==> config.mk <==
export PLATFORM = asap7
export DESIGN_NAME = data_demod_flat
export DESIGN_NICKNAME = d
export VERILOG_FILES = /design/src/rtl/data_demod_if.sv /design/src/rtl/data_demod.sv /design/src/flat_wrapper.sv
export SDC_FILE = /design/constraint.sdc
export NUM_CORES = 1
export LEC_CHECK = 0
export BUFFER_PORTS_ARGS = -buffer_cell BUFx2_ASAP7_75t_R
export CAP_MARGIN = 20
export CORE_MARGIN = 1
export CORE_UTILIZATION = 35
export CORNER = TC
export CTS_CLUSTER_SIZE = 10
export DETAILED_ROUTE_END_ITERATION = 10
export GPL_TIMING_DRIVEN = 1
export PLACE_DENSITY = 0.6
export SYNTH_ARGS = -nofsm -noshare
export SYNTH_HDL_FRONTEND = slang
export SYNTH_SLANG_ARGS = --single-unit
==> constraint.sdc <==
# times in ps, capacitances in fF
create_clock -name clk -period 290 [get_ports clk]
set_clock_uncertainty 20 [all_clocks]
set_input_delay 14.5 -clock clk [delete_from_list [all_inputs] [get_ports clk]]
set_output_delay 14.5 -clock clk [all_outputs]
set_load 1 [all_outputs]
==> src/rtl/data_demod_if.sv <==
//==============================================================================
// Module      : data_demod_if
// Description : Symbol-in / byte-out handshake bundle for the 5-bit demodulator.
// Revision    : 1.0 - initial release
//==============================================================================
`default_nettype none

interface data_demod_if;
    logic [4:0] dmod;
    logic       mod_en;
    logic       flush;
    logic       full;
    logic       wr;
    logic [7:0] data_out;
    logic       ovf;
    logic [4:0] cnt;

    modport master (
        output dmod, mod_en, flush, full,
        input  wr, data_out, ovf, cnt
    );

    modport slave (
        input  dmod, mod_en, flush, full,
        output wr, data_out, ovf, cnt
    );
endinterface

`default_nettype wire

==> src/rtl/data_demod.sv <==
//==============================================================================
// Module      : data_demod
// Description : Repacks LSB-first 5-bit symbols into bytes for a write/full FIFO.
// Revision    : 1.0 - initial release
//==============================================================================
`default_nettype none

module data_demod (
    input  wire logic   clk,
    input  wire logic   reset_n,
    data_demod_if.slave bus
);

    localparam logic [4:0] c_BYTE_BITS  = 5'd8;
    localparam logic [4:0] c_SYM_BITS   = 5'd5;
    localparam logic [4:0] c_ACCEPT_MAX = 5'd11;

    logic [15:0] r_acc;
    logic [4:0]  r_cnt;
    logic        r_ovf;

    logic        w_wr;
    logic [4:0]  w_cnt_w;
    logic        w_acc_en;
    logic        w_reject;
    logic [15:0] w_acc_shift;
    logic [15:0] w_acc_next;
    logic [4:0]  w_cnt_next;
    logic        w_ovf_next;

    assign w_wr     = (r_cnt >= c_BYTE_BITS) & ~bus.full & ~bus.flush;
    assign w_cnt_w  = w_wr ? (r_cnt - c_BYTE_BITS) : r_cnt;
    // Accepting at c_w <= 11 keeps the inserted symbol within the 16-bit accumulator.
    assign w_acc_en = bus.mod_en & ~bus.flush & (w_cnt_w <= c_ACCEPT_MAX);
    assign w_reject = bus.mod_en & ~bus.flush & (w_cnt_w > c_ACCEPT_MAX);

    always_comb begin
        w_acc_shift = w_wr ? {8'h00, r_acc[15:8]} : r_acc;
        w_acc_next  = w_acc_shift;
        w_cnt_next  = w_cnt_w;
        w_ovf_next  = r_ovf | w_reject;
        if (w_acc_en) begin
            w_acc_next = w_acc_shift | ({11'h000, bus.dmod} << w_cnt_w);
            w_cnt_next = w_cnt_w + c_SYM_BITS;
        end
        if (bus.flush) begin
            w_acc_next = 16'h0000;
            w_cnt_next = 5'd0;
            w_ovf_next = 1'b0;
        end
    end

    always_ff @(posedge clk or negedge reset_n) begin
        if (!reset_n) begin
            r_acc <= 16'h0000;
            r_cnt <= 5'd0;
            r_ovf <= 1'b0;
        end else begin
            r_acc <= w_acc_next;
            r_cnt <= w_cnt_next;
            r_ovf <= w_ovf_next;
        end
    end

    assign bus.wr       = w_wr;
    assign bus.data_out = r_acc[7:0];
    assign bus.ovf      = r_ovf;
    assign bus.cnt      = r_cnt;

endmodule

`default_nettype wire

==> src/flat_wrapper.sv <==
// flat-port wrapper written by rule: the top's interface ports become plain ports
module data_demod_flat 
  (clk, reset_n, bus_dmod, bus_mod_en, bus_flush, bus_full, bus_wr, bus_data_out, bus_ovf, bus_cnt);
  data_demod_if bus_i ();
  input  wire logic clk;
  input  wire logic reset_n;
  input wire logic [$bits(bus_i.dmod)-1:0] bus_dmod;
  input wire logic [$bits(bus_i.mod_en)-1:0] bus_mod_en;
  input wire logic [$bits(bus_i.flush)-1:0] bus_flush;
  input wire logic [$bits(bus_i.full)-1:0] bus_full;
  output wire logic [$bits(bus_i.wr)-1:0] bus_wr;
  output wire logic [$bits(bus_i.data_out)-1:0] bus_data_out;
  output wire logic [$bits(bus_i.ovf)-1:0] bus_ovf;
  output wire logic [$bits(bus_i.cnt)-1:0] bus_cnt;
  assign bus_i.dmod = bus_dmod;
  assign bus_i.mod_en = bus_mod_en;
  assign bus_i.flush = bus_flush;
  assign bus_i.full = bus_full;
  assign bus_wr = bus_i.wr;
  assign bus_data_out = bus_i.data_out;
  assign bus_ovf = bus_i.ovf;
  assign bus_cnt = bus_i.cnt;
  data_demod u_core (.clk(clk), .reset_n(reset_n), .bus(bus_i));
endmodule
Word level (Yosys, flattened, before mapping)
Cells that the tools add are included.
Storage, ports and cells
  bits in registers: 22
  latch bits: 0
  RAM bits: 0
  memory bits (read-only): 0
  input bits: 10
  word-level logic and storage cells: 25
  memories kept: 0
Operators by class
  add/subtract/negate cells: 2
  multiply operators: 0
  divide/modulo/power cells: 0
  order comparisons: 3
  equal/unequal tests: 0
  shift operators: 1
  multiplexer cells: 7
  bitwise operators: 9
  reduce and logical (&&, ||, !) cells: 0
Operators by type and width (number)
  16-bit two-way mux: 3
  16-bit bitwise OR: 1
  5-bit by 5-bit left shift with 16-bit output: 1
  5-bit two-way mux: 3
  5-bit by 3-bit adder with 5-bit output (second input constant): 1
  1-bit bitwise AND: 5
  5-bit by 4-bit >= comparator with 1-bit output (second input constant): 1
  5-bit by 4-bit > comparator with 1-bit output (second input constant): 1
  5-bit by 4-bit less-or-equal comparator with 1-bit output (second input constant): 1
  5-bit by 4-bit subtractor with 5-bit output (second input constant): 1
  1-bit inverter: 2
  1-bit two-way mux: 1
  1-bit bitwise OR: 1

Logic depth before layout (Yosys ltp)
Gate-level depths: netlist of run 1.
  depth in word-level cells: 8
  depth in mapped cells: 7

Worst setup path before layout of run 1
Ideal clock, no wire load.
  kind: reg-to-reg
  from: register u_core.r_cnt[3], in the netlist u_core.bus.cnt[3]
  to: register u_core.r_cnt[3], in the netlist u_core.bus.cnt[3]
  library setup time: 20.8 ps
  arrival: 213.0 ps
  data required time: 249.2 ps
  path slack: 36.3 ps
  cell stages (with the launch flop): 7
  path through: DFFASRHQNx1 OA21x2 OAI21x1 OR2x2 BUFx3 OR3x1 AND3x1
Between the ends
  word-level cells in the longest chain between the ends: 8
  elaborated cells on any way between the ends: 10
RTL lines
  start, declared: line data_demod.sv:19  | logic [4:0] r_cnt;
  start signal, assigned: line data_demod.sv:60  | r_cnt <= w_cnt_next;
  5-bit by 4-bit >= comparator with 1-bit output: line data_demod.sv:31  | assign w_wr = (r_cnt >= c_BYTE_BITS) & ~bus.full & ~bus.flush;
  1-bit bitwise AND (2 in series): line data_demod.sv:31
  5-bit two-way mux *: line data_demod.sv:32  | assign w_cnt_w = w_wr ? (r_cnt - c_BYTE_BITS) : r_cnt;
  5-bit by 4-bit less-or-equal comparator with 1-bit output: line data_demod.sv:34  | assign w_acc_en = bus.mod_en & ~bus.flush & (w_cnt_w <= c_ACCEPT_MAX);
  1-bit bitwise AND: line data_demod.sv:34
  5-bit two-way mux *: line data_demod.sv:42  | if (w_acc_en) begin
  5-bit two-way mux *: line data_demod.sv:46  | if (bus.flush) begin
  net u_core.w_cnt_next[3]: line data_demod.sv:28  | logic [4:0] w_cnt_next;
Mark *: on every way through the listed nets, which the timed path passes. The rest lies on a longest branch.

Worst setup path after layout of run 1
  from: register u_core.r_cnt[4], in the netlist u_core.bus.cnt[4]
  to: output port bus_wr
Between the ends
  word-level cells in the longest chain between the ends: 3
RTL lines
  5-bit by 4-bit >= comparator with 1-bit output: line data_demod.sv:31
  1-bit bitwise AND (2 in series): line data_demod.sv:31
  end, declared: line flat_wrapper.sv:11  | output wire logic [$bits(bus_i.wr)-1:0] bus_wr;
Every way passes these cells.

==> results.py, run 1 <==
metrics = {
    "status": {
        "status": "completed",
    },
    "sta": {
        "clock.fmax_mhz": 3600,
        "rsz0062_at_grt": "no",
        "relSlewSlack_pct": 68.8,
        "hold_viol": 0,
        "setup_violations": 0,
        "fin_crit_ps": 278,
        "timing.final.max_slew_violations": 0,
        "setup_slack_ps": 12.5,
        "fin_tns_setup_ps": 0,
        "max_slew.worst_pin.slew_ps": 99.9,
        "fin_crit_sh_pct": 95.7,
    },
    "worst_setup_path": {
        "cp_max_fo": 18,
        "setup.worst_path.class": "reg -> out",
        "cp.required_ps": 256,
        "critPathLaunchType": "register",
        "end_kind": "primary output",
        "critPathArrivalTime_ps": 243,
    },
    "floorplanning": {
        "start_util_pct": 36.4,
        "die_h_um": 10.1,
        "dieArea_um2": 102,
        "rows": 29,
        "core_area_um2": 63.0,
        "num_io_pins": 25,
        "die-width_um": 10.1,
    },
    "global_route": {
        "first_global_vias": 1630,
        "grt_use_total_pct": 5.95,
        "grt_pass1_wl_um": 773,
        "overflow": 0,
        "grt_max_degree": 23,
    },
    "placed_design": {
        "place.gp.congestion": 0.507,
        "dpl.cell_count": 269,
        "place_ws_ps": 23.9,
        "hpwlAfterDp_um": 355,
        "portBuffers": 24,
    },
    "detailed_routing": {
        "wl_um": 469,
        "drt_iter0_drc": 27,
        "via_per_inst": 5.94,
        "ant_nets": 0,
        "wl_per_cell_um": 1.63,
        "wl_m2_um": 203,
        "m4_length_um": 27,
        "drt-pass1-iter-count": 2,
        "via_count": 1704,
        "drc": 0,
        "wl_m3_um": 226,
    },
    "clock_network": {
        "cts_tree": "done",
        "clockRootBuffer": "BUFx2",
        "cts.clk_slew.worst_paths_ps": 42,
        "cts_buffers": 3,
        "clk_latency_ps": 50,
        "cts_max_path_buffers": 2,
        "htree_levels": 1,
        "cts_sinks": 22,
    },
    "yosys": {
        "ys_warn_count": 1,
        "yosysUniqueCellTypes": 33,
        "synth_seq_cells": 22,
        "ys_seq_area_share_pct": 36.3,
        "netlist_area_um2": 22.9,
        "netlist.area_leader.share_pct": 36.3,
        "synthTopCellsByArea": "DFFASRHQNx1 36%, AO21x1 6.9%, AND2x2 6.5%",
        "yosys.area.top_type": "DFFASRHQNx1",
        "synthCells": 177,
        "avgSynthCellArea_um2": 0.130,
    },
    "final_layout": {
        "fin_nets": 240,
        "finish.utilization_pct": 43.9,
        "diodes": 0,
        "fin_cells": 287,
        "fill_cells": 363,
        "synthToLayoutAreaGrowth_pct": 20.6,
        "multi_input_area_um2": 12.1,
        "seq_area_um2": 8.34,
        "drive_above_1_share_pct": 39.3,
        "final_common_cell": "BUFx2",
        "final_cell_mix": "39 x BUFx2, 22 x DFFASRHQNx1, 22 x TIEHIx1",
    },
    "pwr": {
        "cellLeakagePower_uw": 0.0209,
        "irDropWorstVdd_mv": 1.81,
        "power_uw": 177,
        "powerDensity_nw_per_um2": 6400,
    },
    "run": {
        "cap_violations": 0,
    },
    "hold_path": {
        "hold_class": "in -> reg",
    },
}
==> synth_stat cells, drive strengths merged <==
library cell  number
XNOR2              1
AOI221             1
NOR2               5
AO22               2
INV               20
AO21              19
OA211              4
OR3               11
BUF               17
AO221              2
NAND3              1
AO32               1
TIEHI              1
AND3              10
AOI21              8
NAND2              5
OAI21              7
DFFASRHQN         22
OA21               5
AND2              18
AND4               1
AND5               1
OAI22              8
AO211              1
OR2                6
==> cells by family after synthesis <==
group,count (synthesis),synth area share [%]
other cells,1,0.191
buf+inv,37,10.7
compound gates,58,29.1
simple gates,58,22.9
flops,22,36.3
xor+xnor,1,0.699
==> power breakdown <==
group	total, µW	switching [µW]	internal (µW)
sequential	63.8	4.06	59.8
combinational	70.4	38.1	32.4
clock	42.9	30.6	12.3
==> worst max-delay path, cell delays in order (launching register included) <==
cell and delay, ps:
DFFASRHQNx1 83, AO21x2 47, INVx4 28, BUFx2 28
==> layout make-up <==
type                            instances  area share [%]
Multi-Input combinational cell        117            43.7
Sequential cell                        22            30.1
Timing Repair Buffer                   44            12.0
Tap cell                               58            6.11
Inverter                               20            3.53
Tie cell                               22            3.48
Clock buffer                            3           0.790
Clock inverter                          1           0.263
==> through the flow <==
step	hold WS, ps	cell area, µm²
6_report	1.50	27.7
5_1_grt	2.19	27.7
4_1_cts	0.221	27.5
3_5_place_dp	14.5	26.3
3_3_place_gp	14.7	26.3
2_1_floorplan	-26.7	23.9
==> timing repair <==
action	in CTS	in global routing
setup endpoints to repair	0	1
resized for setup	0	0
endpoints found under the hold margin	39	0
hold buffers	12	0
setup buffers	0	2
==> metal layers <==
metal / part of all wire (%) / up-vias / global-route usage [%]
M7: 0 / - / 0
M6: 0 / 0 / 0
M5: 2.3 / 0 / 1.69
M4: 5.8 / 16 / 1.62
M3: 48 / 54 / 11.8
M2: 43 / 952 / 13.9
M1: - / 682 / -
==> flip-flops by register name, summed over array words and instances (netlist names) <==
name and count:
u_core.r_acc 16, u_core.bus.cnt 5, u_core.bus.ovf 1
==> path summary, 6_finish.rpt <==
| path | startpoint | end | slack [ps] | cells past startpoint |
|---|---|---|---|---|
| setup reg to reg | u_core.bus.cnt[4] | u_core.r_acc[14] | 20 | 5 |
| hold / removal | bus_dmod[0] | u_core.r_acc[0] | 1 | 4 |
| setup / recovery | u_core.bus.cnt[4] | bus_wr | 12 | 3 |
| hold reg to reg | u_core.r_acc[13] | u_core.r_acc[13] | 34 | 1 |
| max in group asynchronous | reset_n | u_core.bus.cnt[3] | 210 | 5 |
| min in group asynchronous | reset_n | u_core.r_acc[7] | 12 | 5 |
No activity file was read; power rests on OpenSTA's default activity.
==> run 2, diff against run 1 <==
--- a/config.mk
+++ b/config.mk
@@ -13,7 +13,8 @@
 export CTS_CLUSTER_SIZE = 10
 export DETAILED_ROUTE_END_ITERATION = 10
 export GPL_TIMING_DRIVEN = 1
-export PLACE_DENSITY = 0.6
+export PLACE_DENSITY = 0.63
+export SETUP_SLACK_MARGIN = 10.0
 export SYNTH_ARGS = -nofsm -noshare
 export SYNTH_HDL_FRONTEND = slang
 export SYNTH_SLANG_ARGS = --single-unit
==> run 2 against run 1 <==
  * The run now ends with hold timing unresolved
  * Via count rose by 2.2%
  * Fmax rose by 3.2%
  * Flip-flop and latch count did not move
==> results.py, run 2 (synthesized netlist as in run 1, its figures left out) <==
metrics = {
    "status": {
        "status": "complete, but fails checks",
        "violations": "hold timing",
    },
    "worst_setup_path": {
        "critPathArrivalTime_ps": 281,
        "r2r_slack_ps": 21,
        "critPathSlowestCell": "DFFASRHQNx1",
        "cp_max_fo": 8,
        "critPathLaunchType": "register",
        "critPathLaunch": "u_core.bus.cnt[2]",
        "setup.worst_path.class": "reg -> reg",
        "r2r-start": "u_core.bus.cnt[2]",
        "r2r_cells": 5,
        "crit_chain": "OA21x2, OAI21x1, OR2x2, OR3x1, AND3x1",
        "worstReg2RegEnd": "u_core.bus.cnt[3]",
        "cp.required_ps": 302,
        "cpPeakStageDelay_ps": 86,
        "end_kind": "register",
    },
    "final_layout": {
        "largest-register": "u_core.r_acc",
        "synthToLayoutAreaGrowth_pct": 21.1,
        "seq_area_um2": 8.34,
        "fin_cells": 288,
        "fin_nets": 241,
        "final_common_cell": "BUFx2",
        "diodes": 0,
        "largest_reg_flops": 16,
        "drive_above_1_share_pct": 39.6,
        "final_cell_mix": "42 x BUFx2, 22 x DFFASRHQNx1, 22 x TIEHIx1",
        "stdcell_area_um2": 27.8,
        "multi_input_area_um2": 12.1,
        "fill_cells": 349,
    },
    "clock_network": {
        "cts_buffers": 3,
        "postCtsHoldBufs": 15,
        "cts_tree": "done",
        "cts.clk_slew.worst_paths_ps": 41,
        "cts_setup_buffers": 0,
        "clk_latency_ps": 49,
        "ctsResizeCount": 0,
        "htree_levels": 1,
        "cts_max_path_buffers": 2,
        "cts_sinks": 22,
        "clockRootBuffer": "BUFx2",
    },
    "global_route": {
        "grt_pass1_wl_um": 766,
        "first_global_vias": 1622,
        "overflow": 0,
        "grt_use_total_pct": 5.88,
        "grt_max_degree": 23,
    },
    "floorplanning": {
        "core_area_um2": 63.0,
        "die-width_um": 10.1,
        "num_io_pins": 25,
        "dieArea_um2": 102,
        "die_h_um": 10.1,
        "rows": 29,
        "start_util_pct": 36.4,
    },
    "sta": {
        "timing.hold.ws_ps": -0.680,
        "max_slew.worst_pin.slew_ps": 98.0,
        "rsz0062_at_grt": "no",
        "fin_tns_setup_ps": 0,
        "fin_crit_sh_pct": 92.8,
        "fin_crit_ps": 269,
        "relSlewSlack_pct": 69.4,
        "setup_violations": 0,
        "timing.final.max_slew_violations": 0,
        "hold_viol": 1,
        "clock.fmax_mhz": 3720,
    },
    "detailed_routing": {
        "drt_iter0_drc": 35,
        "via_count": 1741,
        "wl_per_cell_um": 1.60,
        "wl_um": 461,
        "drt-pass1-iter-count": 4,
        "ant_nets": 0,
        "drc": 0,
        "via_per_inst": 6.05,
    },
    "placed_design": {
        "place.gp.congestion": 0.528,
        "dpl.cell_count": 269,
        "hpwlAfterDp_um": 358,
        "placed_cell_area_um2": 26.4,
        "portBuffers": 24,
    },
    "pwr": {
        "power_uw": 178,
        "powerDensity_nw_per_um2": 6390,
        "cellLeakagePower_uw": 0.0210,
        "irDropWorstVdd_mv": 1.57,
    },
    "hold_path": {
        "hold_class": "in -> reg",
        "whs_path_depth": 4,
        "min_to": "u_core.bus.cnt[3]",
        "worst_hold_startpoint": "bus_flush",
    },
    "run": {
        "cap_violations": 0,
    },
}
==> run 2: cell types whose count changed in the layout (fill, tap and decap cells not counted), sizes merged <==
cell and change:
BUF +1
==> run 2: worst max path at each step <==
| stage | end | cells past startpoint | slack, ps |
|---|---|---|---|
| detailed placement | u_core.bus.cnt[3] | 5 | 22 |
| finish | u_core.bus.cnt[3] | 5 | 21 |
| global route | u_core.bus.cnt[3] | 5 | 10 |
| global placement | u_core.bus.cnt[3] | 5 | 22 |
| CTS | u_core.bus.cnt[3] | 5 | 20 |
| floorplan | u_core.bus.cnt[3] | 6 | 36 |
==> run 2: critical path, delay by kind of cell, from the launching register on <==
family             cells  cell delay [ps]
AOI/OAI and AO/OA      2               53
DFF                    1               86
and+or+nand+nor        3               90
==> run 2: stage by stage <==
step | worst slack, ps | hold WS [ps] | util [%]
2_1_floorplan | 36.3 | -26.7 | -
3_3_place_gp | 21.8 | 13.2 | 41.9
3_5_place_dp | 21.5 | 13.3 | 41.9
4_1_cts | 19.8 | 0.0452 | 44.1
5_1_grt | 10.1 | 1.40 | 44.1
6_report | 21.0 | -0.680 | 44.1
==> run 2: final cells by class <==
cell class / count / area share (%)
multi-input combinational: 117 / 43.5
sequential: 22 / 30.0
timing repair buffer: 45 / 12.3
inverter: 20 / 3.52
tie: 22 / 3.46
clock buffer: 3 / 0.787
clock inverter: 1 / 0.262
tap: 58 / 6.09
==> run 2: where the power goes <==
part / switching, µW / leakage (µW) / internal, µW / total (µW)
registers: 4.05 / 0.00321 / 59.8 / 63.8
logic: 38.5 / 0.0175 / 33.2 / 71.8
clock network: 29.8 / 0.000281 / 12.3 / 42.1
total: 72.4 / 0.0210 / 105 / 178
==> run 2: routing by layer <==
layer	share of wire (%)	global-route usage, %	wire, µm	vias up
M5	2.4	1.39	11	0
M1	-	-	-	684
M2	41	13.6	187	959
M7	0	0	0	-
M6	0	0	0	0
M4	8.7	1.91	40	15
M3	48	11.7	223	83
